**config.mk**
```make
export PLATFORM = asap7
export DESIGN_NAME = chunk_processor
export DESIGN_NICKNAME = d
export VERILOG_FILES = /design/src/rtl/chunk_proc_pkg.sv /design/src/rtl/sample_gain_sat.sv /design/src/rtl/chunk_processor.sv
export SDC_FILE = /design/constraint.sdc
export NUM_CORES = 1
export LEC_CHECK = 0
export ABC_AREA = 1
export BUFFER_PORTS_ARGS = -buffer_cell BUFx2_ASAP7_75t_R
export CAP_MARGIN = 15
export CORE_UTILIZATION = 40
export CORNER = WC
export DETAILED_ROUTE_END_ITERATION = 16
export GPL_TIMING_DRIVEN = 0
export SLEW_MARGIN = 25
export SYNTH_ARGS = -nofsm -noshare
export SYNTH_HDL_FRONTEND = slang
export SYNTH_SLANG_ARGS = --single-unit
```
**constraint.sdc**
```tcl
# times in ps, capacitances in fF
create_clock -name clk -period 810 [get_ports clk]
set_input_delay 162 -clock clk [delete_from_list [all_inputs] [get_ports clk]]
set_output_delay 162 -clock clk [all_outputs]
set_load 1 [all_outputs]
```
**src/rtl/chunk_proc_pkg.sv**
```systemverilog
`default_nettype none
// +--------------------------------------------------------------------------+
// | Module   : chunk_proc_pkg                                                |
// | Desc     : Shared widths, saturation limits and FSM states.              |
// | Revision : 1.0                                                           |
// +--------------------------------------------------------------------------+
package chunk_proc_pkg;

  localparam int SAMPLE_W  = 24;
  localparam int PTR_W     = 6;
  localparam int BUF_DEPTH = 64;

  localparam logic signed [SAMPLE_W-1:0] SAMPLE_MAX = {1'b0, {(SAMPLE_W-1){1'b1}}};
  localparam logic signed [SAMPLE_W-1:0] SAMPLE_MIN = {1'b1, {(SAMPLE_W-1){1'b0}}};

  typedef enum logic [1:0] {
    IDLE  = 2'd0,
    RUN   = 2'd1,
    DRAIN = 2'd2
  } state_t;

endpackage
`default_nettype wire

```
**src/rtl/sample_gain_sat.sv**
```systemverilog
`default_nettype none
// +--------------------------------------------------------------------------+
// | Module   : sample_gain_sat                                               |
// | Desc     : Combinational signed gain, arithmetic shift and saturation.   |
// | Revision : 1.0                                                           |
// +--------------------------------------------------------------------------+
module sample_gain_sat #(
  parameter int SAMPLE_W   = chunk_proc_pkg::SAMPLE_W,
  parameter int GAIN       = 1,
  parameter int GAIN_SHIFT = 0
) (
  input  logic signed [SAMPLE_W-1:0] i_sample,
  output logic signed [SAMPLE_W-1:0] o_sample
);

  localparam int P_W = SAMPLE_W + 16;
  localparam logic signed [15:0]    c_gain = 16'(GAIN);
  // Output limits sign-extended to product width; min is the bitwise inverse of max.
  localparam logic signed [P_W-1:0] c_max  = {{(P_W-SAMPLE_W+1){1'b0}}, {(SAMPLE_W-1){1'b1}}};
  localparam logic signed [P_W-1:0] c_min  = ~c_max;

  logic signed [P_W-1:0] w_a;
  logic signed [P_W-1:0] w_g;
  logic signed [P_W-1:0] w_prod;
  logic signed [P_W-1:0] w_shift;

  assign w_a     = {{16{i_sample[SAMPLE_W-1]}}, i_sample};
  assign w_g     = {{SAMPLE_W{c_gain[15]}}, c_gain};
  assign w_prod  = w_a * w_g;
  assign w_shift = w_prod >>> GAIN_SHIFT;

  always_comb begin
    o_sample = w_shift[SAMPLE_W-1:0];
    if (w_shift > c_max) begin
      o_sample = c_max[SAMPLE_W-1:0];
    end else if (w_shift < c_min) begin
      o_sample = c_min[SAMPLE_W-1:0];
    end
  end

endmodule
`default_nettype wire

```
**src/rtl/chunk_processor.sv**
```systemverilog
`default_nettype none
// +--------------------------------------------------------------------------+
// | Module   : chunk_processor                                               |
// | Desc     : Reads one input buffer per trigger, applies gain, writes out. |
// | Revision : 1.0                                                           |
// +--------------------------------------------------------------------------+
module chunk_processor
  import chunk_proc_pkg::state_t, chunk_proc_pkg::IDLE, chunk_proc_pkg::RUN, chunk_proc_pkg::DRAIN;
#(
  parameter int SAMPLE_W     = chunk_proc_pkg::SAMPLE_W,
  parameter int PTR_W        = chunk_proc_pkg::PTR_W,
  parameter int BUF_DEPTH    = chunk_proc_pkg::BUF_DEPTH,
  parameter int GAIN         = 1,
  parameter int GAIN_SHIFT   = 0,
  parameter int READ_LATENCY = 1
) (
  input  logic                       clk,
  input  logic                       rst_n,
  input  logic                       chunk_pulse,
  output logic [PTR_W-1:0]           input_buff_ptr,
  input  logic signed [SAMPLE_W-1:0] input_buff_sample,
  output logic [PTR_W-1:0]           output_buff_ptr,
  output logic signed [SAMPLE_W-1:0] output_buff_sample,
  output logic                       output_buff_write_pulse,
  output logic                       busy,
  output logic                       overrun
);

  localparam int c_cnt_w = $clog2(READ_LATENCY + 2);

  state_t                            r_state, w_state_nxt;
  logic [PTR_W-1:0]                  r_ptr, w_ptr_nxt;
  logic [c_cnt_w-1:0]                r_drain, w_drain_nxt;
  logic                              r_pulse_d;
  logic                              r_overrun;
  logic                              w_edge;
  logic                              w_run;
  logic [READ_LATENCY-1:0]           r_vld_pipe;
  logic [READ_LATENCY-1:0][PTR_W-1:0] r_ptr_pipe;
  logic                              r_we;
  logic [PTR_W-1:0]                  r_optr;
  logic signed [SAMPLE_W-1:0]        r_osample;
  logic signed [SAMPLE_W-1:0]        w_gain;

  assign w_edge = chunk_pulse & ~r_pulse_d;
  assign w_run  = (r_state == RUN);

  always_ff @(posedge clk or negedge rst_n) begin
    if (!rst_n) begin
      r_state <= IDLE;
      r_ptr   <= '0;
      r_drain <= '0;
    end else begin
      r_state <= w_state_nxt;
      r_ptr   <= w_ptr_nxt;
      r_drain <= w_drain_nxt;
    end
  end

  always_comb begin
    w_state_nxt = r_state;
    w_ptr_nxt   = r_ptr;
    w_drain_nxt = r_drain;
    case (r_state)
      IDLE: begin
        w_ptr_nxt = '0;
        if (w_edge) w_state_nxt = RUN;
      end
      RUN: begin
        // Pointer parks on the last address; it never wraps inside a chunk.
        if (r_ptr == PTR_W'(BUF_DEPTH - 1)) begin
          w_state_nxt = DRAIN;
          w_drain_nxt = '0;
        end else begin
          w_ptr_nxt = r_ptr + 1'b1;
        end
      end
      DRAIN: begin
        if (r_drain == c_cnt_w'(READ_LATENCY)) begin
          w_state_nxt = IDLE;
          w_ptr_nxt   = '0;
        end else begin
          w_drain_nxt = r_drain + 1'b1;
        end
      end
      default: w_state_nxt = IDLE;
    endcase
  end

  // Address/valid delay line matching the RAM read latency.
  generate
    if (READ_LATENCY > 1) begin : g_pipe_deep
      always_ff @(posedge clk or negedge rst_n) begin
        if (!rst_n) begin
          r_vld_pipe <= '0;
          r_ptr_pipe <= '0;
        end else begin
          r_vld_pipe <= {r_vld_pipe[READ_LATENCY-2:0], w_run};
          r_ptr_pipe <= {r_ptr_pipe[READ_LATENCY-2:0], r_ptr};
        end
      end
    end else begin : g_pipe_one
      always_ff @(posedge clk or negedge rst_n) begin
        if (!rst_n) begin
          r_vld_pipe <= '0;
          r_ptr_pipe <= '0;
        end else begin
          r_vld_pipe <= w_run;
          r_ptr_pipe <= r_ptr;
        end
      end
    end
  endgenerate

  sample_gain_sat #(
    .SAMPLE_W  (SAMPLE_W),
    .GAIN      (GAIN),
    .GAIN_SHIFT(GAIN_SHIFT)
  ) u_gain (
    .i_sample(input_buff_sample),
    .o_sample(w_gain)
  );

  always_ff @(posedge clk or negedge rst_n) begin
    if (!rst_n) begin
      r_pulse_d <= 1'b0;
      r_overrun <= 1'b0;
      r_we      <= 1'b0;
      r_optr    <= '0;
      r_osample <= '0;
    end else begin
      r_pulse_d <= chunk_pulse;
      r_overrun <= w_edge && (r_state != IDLE);
      r_we      <= r_vld_pipe[READ_LATENCY-1];
      if (r_vld_pipe[READ_LATENCY-1]) begin
        r_optr    <= r_ptr_pipe[READ_LATENCY-1];
        r_osample <= w_gain;
      end
    end
  end

  assign input_buff_ptr          = r_ptr;
  assign output_buff_ptr         = r_optr;
  assign output_buff_sample      = r_osample;
  assign output_buff_write_pulse = r_we;
  assign busy                    = (r_state != IDLE);
  assign overrun                 = r_overrun;

endmodule
`default_nettype wire

```
==> impl_results.md, run 1 <==
* Status: completed
* Full die area at 117 sq um
* Post-synthesis xor/xnor area fraction at 0%
* Die H at roughly 11 um
* First-pass GRT wire length at approximately 900 um
* Clock latency on the worst-skew pair at 85 ps
* Minimum clock period at 488 ps
* Largest area contributor in the netlist: DFFASRHQNx1
* Final WL at 525 um
* CP Launch Type: register
* Final design utilization at between 50% and 60%
* Yosys cell types at 17
* Fraction of layout cells with a size suffix above 1 at 28.5%
* Sequential area share after synthesis at 60.7%
* Routed M2 length at 206 um
* Clock-pin slew on the worst setup and hold paths at 70 ps
* # hold bufs at CTS at 0
* DRC at 0
* Synth Cell Area at 31.2 sq um
* Crit path capture type: output pin
* Gr ovfl total at 0
* TritonRoute pass-1 iters at 3
* Hold Slack at 61.8 ps
* RSZ-0062 raised after global routing: no
* Crit path largest cell delay at 141 ps
* Initial Util at about two fifths
* Worst VDD drop at roughly 0.92 mV
* # Max-Cap Violations at 0
* Mapped Cells at 206
* Fillers at 443
* Main combinational cell family by area after synthesis: simple AND/OR/NAND/NOR gates
* Reg2Reg Setup Slack at 449 ps
* Slew @ Worst Pin at 177 ps
* Number of synthesized register bits at 50
* Post-synthesis simple-gate area fraction at 16.3%
* Crit Path Class: reg2out
* CTS root buf: BUFx2
* Pwr Density at 3870 mW/mm^2
* Drt initial violations at 51
* Nets at 356
* WP data arrival at 326 ps
* Avg WL per Cell at 1.33 um
* M4 Routed Length at 37 um
* Post-DP HPWL at ~420 um
* Final period utilization at 60.2%
* PortBufs at 65
* Ranking of synthesized cells by area: DFFASRHQNx1 (61%), NOR2x1 (9.2%), AO21x1 (8.7%), INVx1 (6.0%), OAI21x1 (3.4%)
* CTS tree: done
* Peak Freq at 2.05 GHz
* Antenna cells at 0
* Reg-to-Reg End: r_drain[0]
* Leakage power at 360 nW
* Rows at 32
* Post-synth top area share at 60.7%
* Setup TNS at 0 ps
* Post_cts resized at 0
* Total number of vias at about 2000
* Syn_area_per_cell at 0.152 sq um
* Vias in the first global route at 2008
* Final setup skew at between 8 and 9 ps
* Pin count of the biggest net entering global routing at 23
* Reg-to-reg startpoint: r_state[0]
* Hold Fails Final Rpt at 0
* Worst Hold Class: in2async
* Clk buf depth at 2
* Final setup viols at 0
* Synth Warn # at 1
* Max Slew Vio Count at 0
* Postcts setup bufs at 0
* Critical path, cell by cell: AND2x2, INVx1, BUFx2
* Adder-Cell Fraction of Synth Area at 0%
* Vias per cell at 5.03
* Chip width at 10.8 um
* Total GRT Usage at 5.84%
* Reg2Reg Depth at 5
* M3 routed WL at about 250 um
* GPL Wtd Cong at 0.531
* Core Box Area at around 76 sq um
* I/O pins at 66
* Synthesis-to-finish area growth at 31.5%
* H-tree depth at 2
* Slowest cell on the critical path: DFFASRHQNx1
* Required time of the critical path at between 600 and 700 ps
* Final ANT Viol Nets at 0
* Clock sink count at 50
* Slew margin rel. at between 40% and 50%
* Total CTS buffers at 5
* Compound-cell area share of the yosys netlist at between 10% and 20%
* CP Max Fanout at 4
==> synth_stat cells, drive strengths merged <==
cell type,n
DFFASRHQN,50
INV,46
NOR2,35
AO21,31
NAND2,10
OAI21,9
AND2,7
BUF,7
AOI21,5
OR3,3
AOI211,1
NAND3,1
TIEHI,1
==> layer usage <==
metal / GRT usage, % / part of all wire, %
M6: 0 / 0
M7: 0 / 0
M5: 2.88 / 6.5
M3: 11.1 / 47
M4: 2.41 / 7.0
M2: 12.5 / 39
==> cell type report <==
type	count	area, sq um	area share, %
Timing Repair Buffer	67	5.22	12.7
Tie cell	50	2.19	5.32
Multi-Input combinational cell	102	9.61	23.4
Clock inverter	3	0.248	0.603
Clock buffer	5	0.365	0.887
Inverter	46	2.08	5.08
Sequential cell	50	19.0	46.1
Buffer	7	0.539	1.31
Tap cell	64	1.87	4.54
==> per-stage QoR <==
step	instance area [sq um]	std cells	setup WS [ps]	power, mW
5_1_grt	41.1	394	306	0.166
3_5_place_dp	40.5	386	429	0.136
4_1_cts	41.1	394	317	0.161
3_3_place_gp	40.0	384	429	0.135
6_report	41.1	394	322	0.159
2_1_floorplan	33.4	255	461	0.116
==> worst max path at each step <==
stage,cells after the start,slack [ps],endpoint,start
after CTS,3,317,busy,r_state[0]
final,3,322,busy,r_state[0]
after global placement,3,429,busy,r_state[0]
after global routing,3,306,busy,r_state[0]
after detailed placement,3,429,busy,r_state[0]
after floorplan,2,461,busy,r_state[0]
==> placed cells by master, fill, tap and decap left out <==
master and instances:
AND2x2 7, AO21x1 31, AOI211x1 1, AOI21x1 5
BUFx10 1, BUFx12f 1, BUFx2 74, BUFx3 3
DFFASRHQNx1 50, INVx1 43, INVx2 1, INVx3 3
INVx4 2, NAND2x1 10, NAND3x1 1, NOR2x1 33
NOR2x2 2, OAI21x1 9, OR3x1 3, TIEHIx1 50
==> state kept, by name, summed over array words and instances, names as in the netlist <==
| name | flops |
|---|---|
| r_drain | 2 |
| output_buff_write_pulse | 1 |
| overrun | 1 |
| output_buff_ptr | 6 |
| r_vld_pipe | 1 |
| input_buff_ptr | 6 |
| output_buff_sample | 24 |
| r_state | 2 |
| r_pulse_d | 1 |
| r_ptr_pipe | 6 |
==> worst max-delay path: cells and delay by family (launching register included) <==
kind / cells / cell delay [ps]
DFF: 1 / 141
buffers and inverters: 2 / 46
and+or+nand+nor: 1 / 53
==> cell families (layout without fill, tap and decap cells) <==
logic type / Yosys count / after routing
simple gates: 56 / 56
buf+inv: 53 / 128
flops: 50 / 50
compound gates: 46 / 46
other cells: 1 / 50
==> power by group <==
| group | internal [mW] | total, mW | switching (mW) |
|---|---|---|---|
| combinational | 0.0271 | 0.0565 | 0.0292 |
| sequential | 0.0681 | 0.0773 | 0.00911 |
| clock | 0.00658 | 0.0250 | 0.0184 |
| total | 0.102 | 0.159 | 0.0567 |
No activity file was read; power rests on OpenSTA's default activity.
==> run 2: changes to the inputs <==
--- a/config.mk
+++ b/config.mk
@@ -12,6 +12,7 @@
 export CORNER = WC
 export DETAILED_ROUTE_END_ITERATION = 16
 export GPL_TIMING_DRIVEN = 0
+export PLACE_DENSITY = 0.67
 export SLEW_MARGIN = 25
 export SYNTH_ARGS = -nofsm -noshare
 export SYNTH_HDL_FRONTEND = slang
==> constraint.sdc (replaced) <==
# times in ps, capacitances in fF
create_clock -name clk -period 409 [get_ports clk]
set_input_delay 81.8 -clock clk [delete_from_list [all_inputs] [get_ports clk]]
set_output_delay 81.8 -clock clk [all_outputs]
set_load 1 [all_outputs]
==> run 2 against run 1 <==
  * Combinational power up 100%
  * Via count grew 3.3%
  * Global-route usage hardly changed
  * Cell area up 1.2%
  * Worst setup slack lost 300 ps
  * Clock power is 110% higher
  * Die area stayed put
  * Clock skew increased by 1.6 ps
  * Sequential power is 98% higher
  * Critical path type unchanged
  * Highest routed layer unchanged
==> impl_results.md, run 2 (same netlist as run 1, synthesis figures left out) <==
* TritonRoute pass-1 iters at 2
* DRC at 0
* Slew @ Worst Pin at 173 ps
* Critical path, cell by cell: AND2x2, INVx1, BUFx2
* M4 Routed Length at 43 um
* Commonest non-fill, non-tap cell in the layout: BUFx2
* Clk buf depth at 2
* Hold Fails Final Rpt at 0
* H-tree depth at 2
* Total GRT Usage at 5.85%
* Setup TNS at 0 ps
* Nets at between 300 and 400
* DP Worst Slack at roughly 57 ps
* I/O pins at 66
* Crit Path Class: reg2out
* Total CTS buffers at 5
* Gr ovfl total at 0
* WP data arrival at 309 ps
* # Max-Cap Violations at 0
* Minimum clock period at 391 ps
* Final period utilization at between 90% and 100%
* PortBufs at 65
* First-pass GRT wire length at 897 um
* CP Max Fanout at 5
* Max Slew Vio Count at 0
* Post-DP HPWL at 424 um
* Placed inst area at 40.5 sq um
* Core Box Area at 76.0 sq um
* Worst Hold Class: in2reg
* Most frequent cells in the layout: BUFx2 (79), DFFASRHQNx1 (50), TIEHIx1 (50)
* Vias per cell at 5.13
* Antenna cells at 0
* Die H at 10.8 um
* Initial Util at 41.1%
* Routed M2 length at approximately 200 um
* Final setup viols at 0
* Fraction of layout cells with a size suffix above 1 at ~30%
* GPL Wtd Cong at 0.523
* Worst setup margin at 18.5 ps
* Vias in the first global route at 1978
* Crit path largest cell delay at about 130 ps
* Worst VDD drop at 2.13 mV
* Leakage power at 369 nW
* Final setup skew at around 10 ps
* Drt initial violations at 15
* Clock-pin slew on the worst setup and hold paths at 69 ps
* CP Launch Type: register
* CTS tree: done
* Clock sink count at 50
* Slowest cell on the critical path: DFFASRHQNx1
* Post_cts resized at 0
* Final ANT Viol Nets at 0
* Final WL at 533 um
* Max reg flops at 24
* Avg WL per Cell at 1.34 um
* Crit path capture type: output pin
* Required time of the critical path at approximately 330 ps
* Pin count of the biggest net entering global routing at 24
* Peak Freq at 2.56 GHz
* Total number of vias at 2046
* Synthesis-to-finish area growth at 33.1%
* Fin area at 41.6 sq um
* CTS root buf: BUFx2
* Slew margin rel. at 45.9%
* Top sig layer: M5
* Buffers & Inverters on Critical Path at 2
* Chip width at between 10 and 15 um
* Cell family with most CP delay: flip-flops
* RSZ-0062 raised after global routing: no
* Status: completed
* Pwr Density at 7670 mW/mm^2
* Rows at 32
* Full die area at between 100 and 150 sq um
* M3 routed WL at roughly 250 um
* Clock latency on the worst-skew pair at 85 ps
[run 2: worst reg2reg max path, delay by kind of cell, from the launching register on]
family | cells | stage delay (ps)
AOI/OAI and AO/OA | 1 | 33
and+or+nand+nor | 4 | 142
DFF | 1 | 135
buffers and inverters | 1 | 25
[run 2: path summary, 6_finish.rpt]
path | startpoint | to | slack, ps | depth (start not counted)
min in group asynchronous | rst_n | input_buff_ptr[4] | 27 | 3
worst max register to register | input_buff_ptr[0] | r_drain[0] | 55 | 6
worst min-delay path | input_buff_sample[9] | output_buff_sample[9] | 10 | 2
max in group asynchronous | rst_n | input_buff_ptr[5] | 342 | 3
worst max-delay path | r_state[1] | busy | 18 | 3
worst min register to register | r_drain[1] | r_drain[1] | 84 | 1
[run 2: report_power, final]
group / total (mW) / leakage (nW) / switching, mW / internal [mW]
clock network: 0.0533 / 10.1 / 0.0351 / 0.0181
logic: 0.113 / 243 / 0.0586 / 0.0542
registers: 0.153 / 116 / 0.0178 / 0.135
total: 0.319 / 369 / 0.111 / 0.207
[run 2: final cells by class]
cell class / instances / area, sq um
Multi-Input combinational cell: 102 / 9.61
Buffer: 7 / 0.539
Tap cell: 64 / 1.87
Tie cell: 50 / 2.19
Fill cell: 465 / 34.5
Sequential cell: 50 / 19.0
Timing Repair Buffer: 72 / 5.64
Clock inverter: 2 / 0.146
Inverter: 46 / 2.08
Clock buffer: 6 / 0.539
[run 2: timing repair]
action / CTS / global route
endpoints found under the hold margin: 7 / 0
setup endpoints to repair: 1 / 1
hold buffers: 3 / 0
setup buffers: 1 / 1
pin swaps: 0 / 1
[run 2: routing by layer]
metal / vias up / GRT usage (%)
M1: 820 / -
M2: 1078 / 12.2
M3: 107 / 11.0
M4: 41 / 2.31
M5: 0 / 3.54
M6: 0 / 0
M7: - / 0
[run 2: per-stage QoR]
step           utilization [%]  std cells  total power, mW  hold slack [ps]
3_5_place_dp              53.3        386            0.270             82.1
2_1_floorplan                -        255            0.230             53.6
5_1_grt                   54.7        399            0.334             2.14
6_report                  54.7        399            0.319             9.94
4_1_cts                   54.6        398            0.323             6.33
3_3_place_gp              52.6        384            0.267             83.8
==> run 3: changes to the inputs <==
--- a/config.mk
+++ b/config.mk
@@ -13,6 +13,7 @@
 export DETAILED_ROUTE_END_ITERATION = 16
 export GPL_TIMING_DRIVEN = 0
 export PLACE_DENSITY = 0.67
+export REMOVE_ABC_BUFFERS = 1
 export SLEW_MARGIN = 25
 export SYNTH_ARGS = -nofsm -noshare
 export SYNTH_HDL_FRONTEND = slang
==> run 3 against run 2 <==
  * Cell area rose by 0.74%
  * Maximum frequency rose by 2.0%
  * Routed wire length fell by 3.0%
  * Worst hold slack got worse by 1.7 ps
  * Combinational power barely moved
  * Via count barely moved
  * Clock power rose by 8.1%
  * Critical path type unchanged
  * Count of clock-buffer cells in the layout did not move
  * Worst setup slack improved by 7.8 ps
==> impl_results.md, run 3 (same netlist as run 1, synthesis figures left out) <==
* Avg WL per Cell at 1.30 um
* Drt initial violations at 59
* Total GRT Usage at under 10%
* Worst VDD drop at 2.21 mV
* Hold Crit Endpoint: output_buff_sample[20]
* Switch Pwr at 0.114 mW
* I/O pins at 66
* CTS root buf: BUFx2
* Sequential share of power at 47.2%
* Pwr Density at 7770 mW/mm^2
* Slowest cell on the critical path: DFFASRHQNx1
* Vias per cell at 5.15
* Reg2Reg Setup Slack at 49 ps
* Reg2Reg Depth at 6
* PortBufs at 65
* Clock Power Share at 17.7%
* Required time of the critical path at around 330 ps
* Status: completed
* Worst Hold Class: in2reg
* Crit Path Class: reg2out
* Clock latency on the worst-skew pair at 86 ps
* Final WL at 517 um
* Core Box Area at 76.0 sq um
* DRC at 0
* Reg-to-Reg End: r_drain[0]
* Peak Freq at ~2.6 GHz
* Hold Path Depth at 2
* Critical path, cell by cell: INVx1, BUFx2
* Final period utilization at 93.6%
* Slew margin rel. at 47.3%
* Rows at 32
* Final setup skew at between 9 and 10 ps
* Crit path from: input_buff_ptr[1]
* Nets at 359
* CP Max Fanout at 3
* Max reg flops at 24
* Minimum clock period at 383 ps
* Synthesis-to-finish area growth at 34.1%
* Die H at 10.8 um
* Final setup viols at 0
* CTS tree: done
* Switching share of power at 35.0%
* H-tree depth at 2
* Crit path largest cell delay at 129 ps
* Total number of vias at 2044
* Total power at 0.325 mW
* Part of the power in combinational logic at about a third
* First-pass GRT wire length at slightly below 900 um
* Int Pwr at 0.211 mW
* Final ANT Viol Nets at 0
* GPL Wtd Cong at 0.517
* Total CTS buffers at 5
* Leakage power at ~380 nW
* TritonRoute pass-1 iters at 3
* Slew @ Worst Pin at 169 ps
* Max Slew Vio Count at 0
* Clock sink count at 50
* Fraction of layout cells with a size suffix above 1 at between 20% and 30%
* Full die area at around 120 sq um
* Vias in the first global route at 1981
* Gr ovfl total at 0
* Post-DP HPWL at 408 um
* RSZ-0062 raised after global routing: no
* Pin count of the biggest net entering global routing at 23
* Hold Fails Final Rpt at 0
* Placed inst area at just over 40 sq um
* Most frequent cells in the layout: BUFx2 (77), DFFASRHQNx1 (50), TIEHIx1 (50)
* Commonest non-fill, non-tap cell in the layout: BUFx2
* Chip width at approximately 11 um
* Antenna cells at 0
* Hold path start: input_buff_sample[20]
* WP data arrival at 301 ps
* Initial Util at 41.1%
* Clk buf depth at 2
* Crit path capture type: output pin
* Reg-to-reg startpoint: r_state[0]
* CP Launch Type: register
* Fin area at 41.9 sq um
* # Max-Cap Violations at 0
* Clock-pin slew on the worst setup and hold paths at 73 ps
* Post_cts resized at 0
run 3: area by class of cell:
class | count | area [sq um]
tap | 64 | 1.87
multi-input combinational | 102 | 9.61
tie | 50 | 2.19
clock buffer | 6 | 0.569
clock inverter | 2 | 0.190
inverter | 46 | 2.11
timing repair buffer | 77 | 6.39
sequential | 50 | 19.0
fill | 433 | 34.2
run 3: what timing repair did:
action / CTS / global route
hold buffers: 3 / 1
hold endpoints to repair: 11 / 1
setup endpoints to repair: 1 / 8
setup buffers: 2 / 2
run 3: layer usage:
metal	routed length [um]	global-route usage (%)	share of wire [%]	up-vias
M1	-	-	-	816
M2	184	11.0	36	1083
M3	248	11.3	48	100
M4	42	2.44	8.1	45
M5	41	3.23	7.9	0
M6	0	0	0	0
M7	0	0	0	-
run 3: worst max-delay path by stage:
stage	end	slack (ps)	cells after the start
after global routing	input_buff_ptr[1]	10	2
final	input_buff_ptr[1]	26	2
after CTS	input_buff_ptr[4]	5	2
after floorplan	output_buff_sample[0]	-137	3
after global placement	output_buff_sample[3]	-206	3
after detailed placement	output_buff_sample[20]	26	5
run 3: critical path, delay by kind of cell (launching register included):
| kind | cells | cell delay [ps] |
|---|---|---|
| buffers and inverters | 2 | 85 |
| flip-flops | 1 | 129 |
run 3: metrics by stage:
stage,hold WS [ps],TNS (ps),utilization (%),setup slack (ps),instances
finish,8.20,0,55.1,26.3,397
global route,0.540,0,55.1,10.2,397
detailed placement,85.0,0,53.3,26.0,381
global placement,83.8,-4988,51.9,-206,377
floorplan,53.6,-3376,-,-137,248
CTS,5.26,0,54.8,5.30,394
run 3: power by group through the flow:
stage	Combinational [mW]	Sequential (mW)	Clock [mW]
floorplan	0.0714	0.157	0
global placement	0.107	0.159	0
detailed placement	0.110	0.160	0
CTS	0.112	0.156	0.0590
global route	0.122	0.156	0.0622
finish	0.114	0.153	0.0576
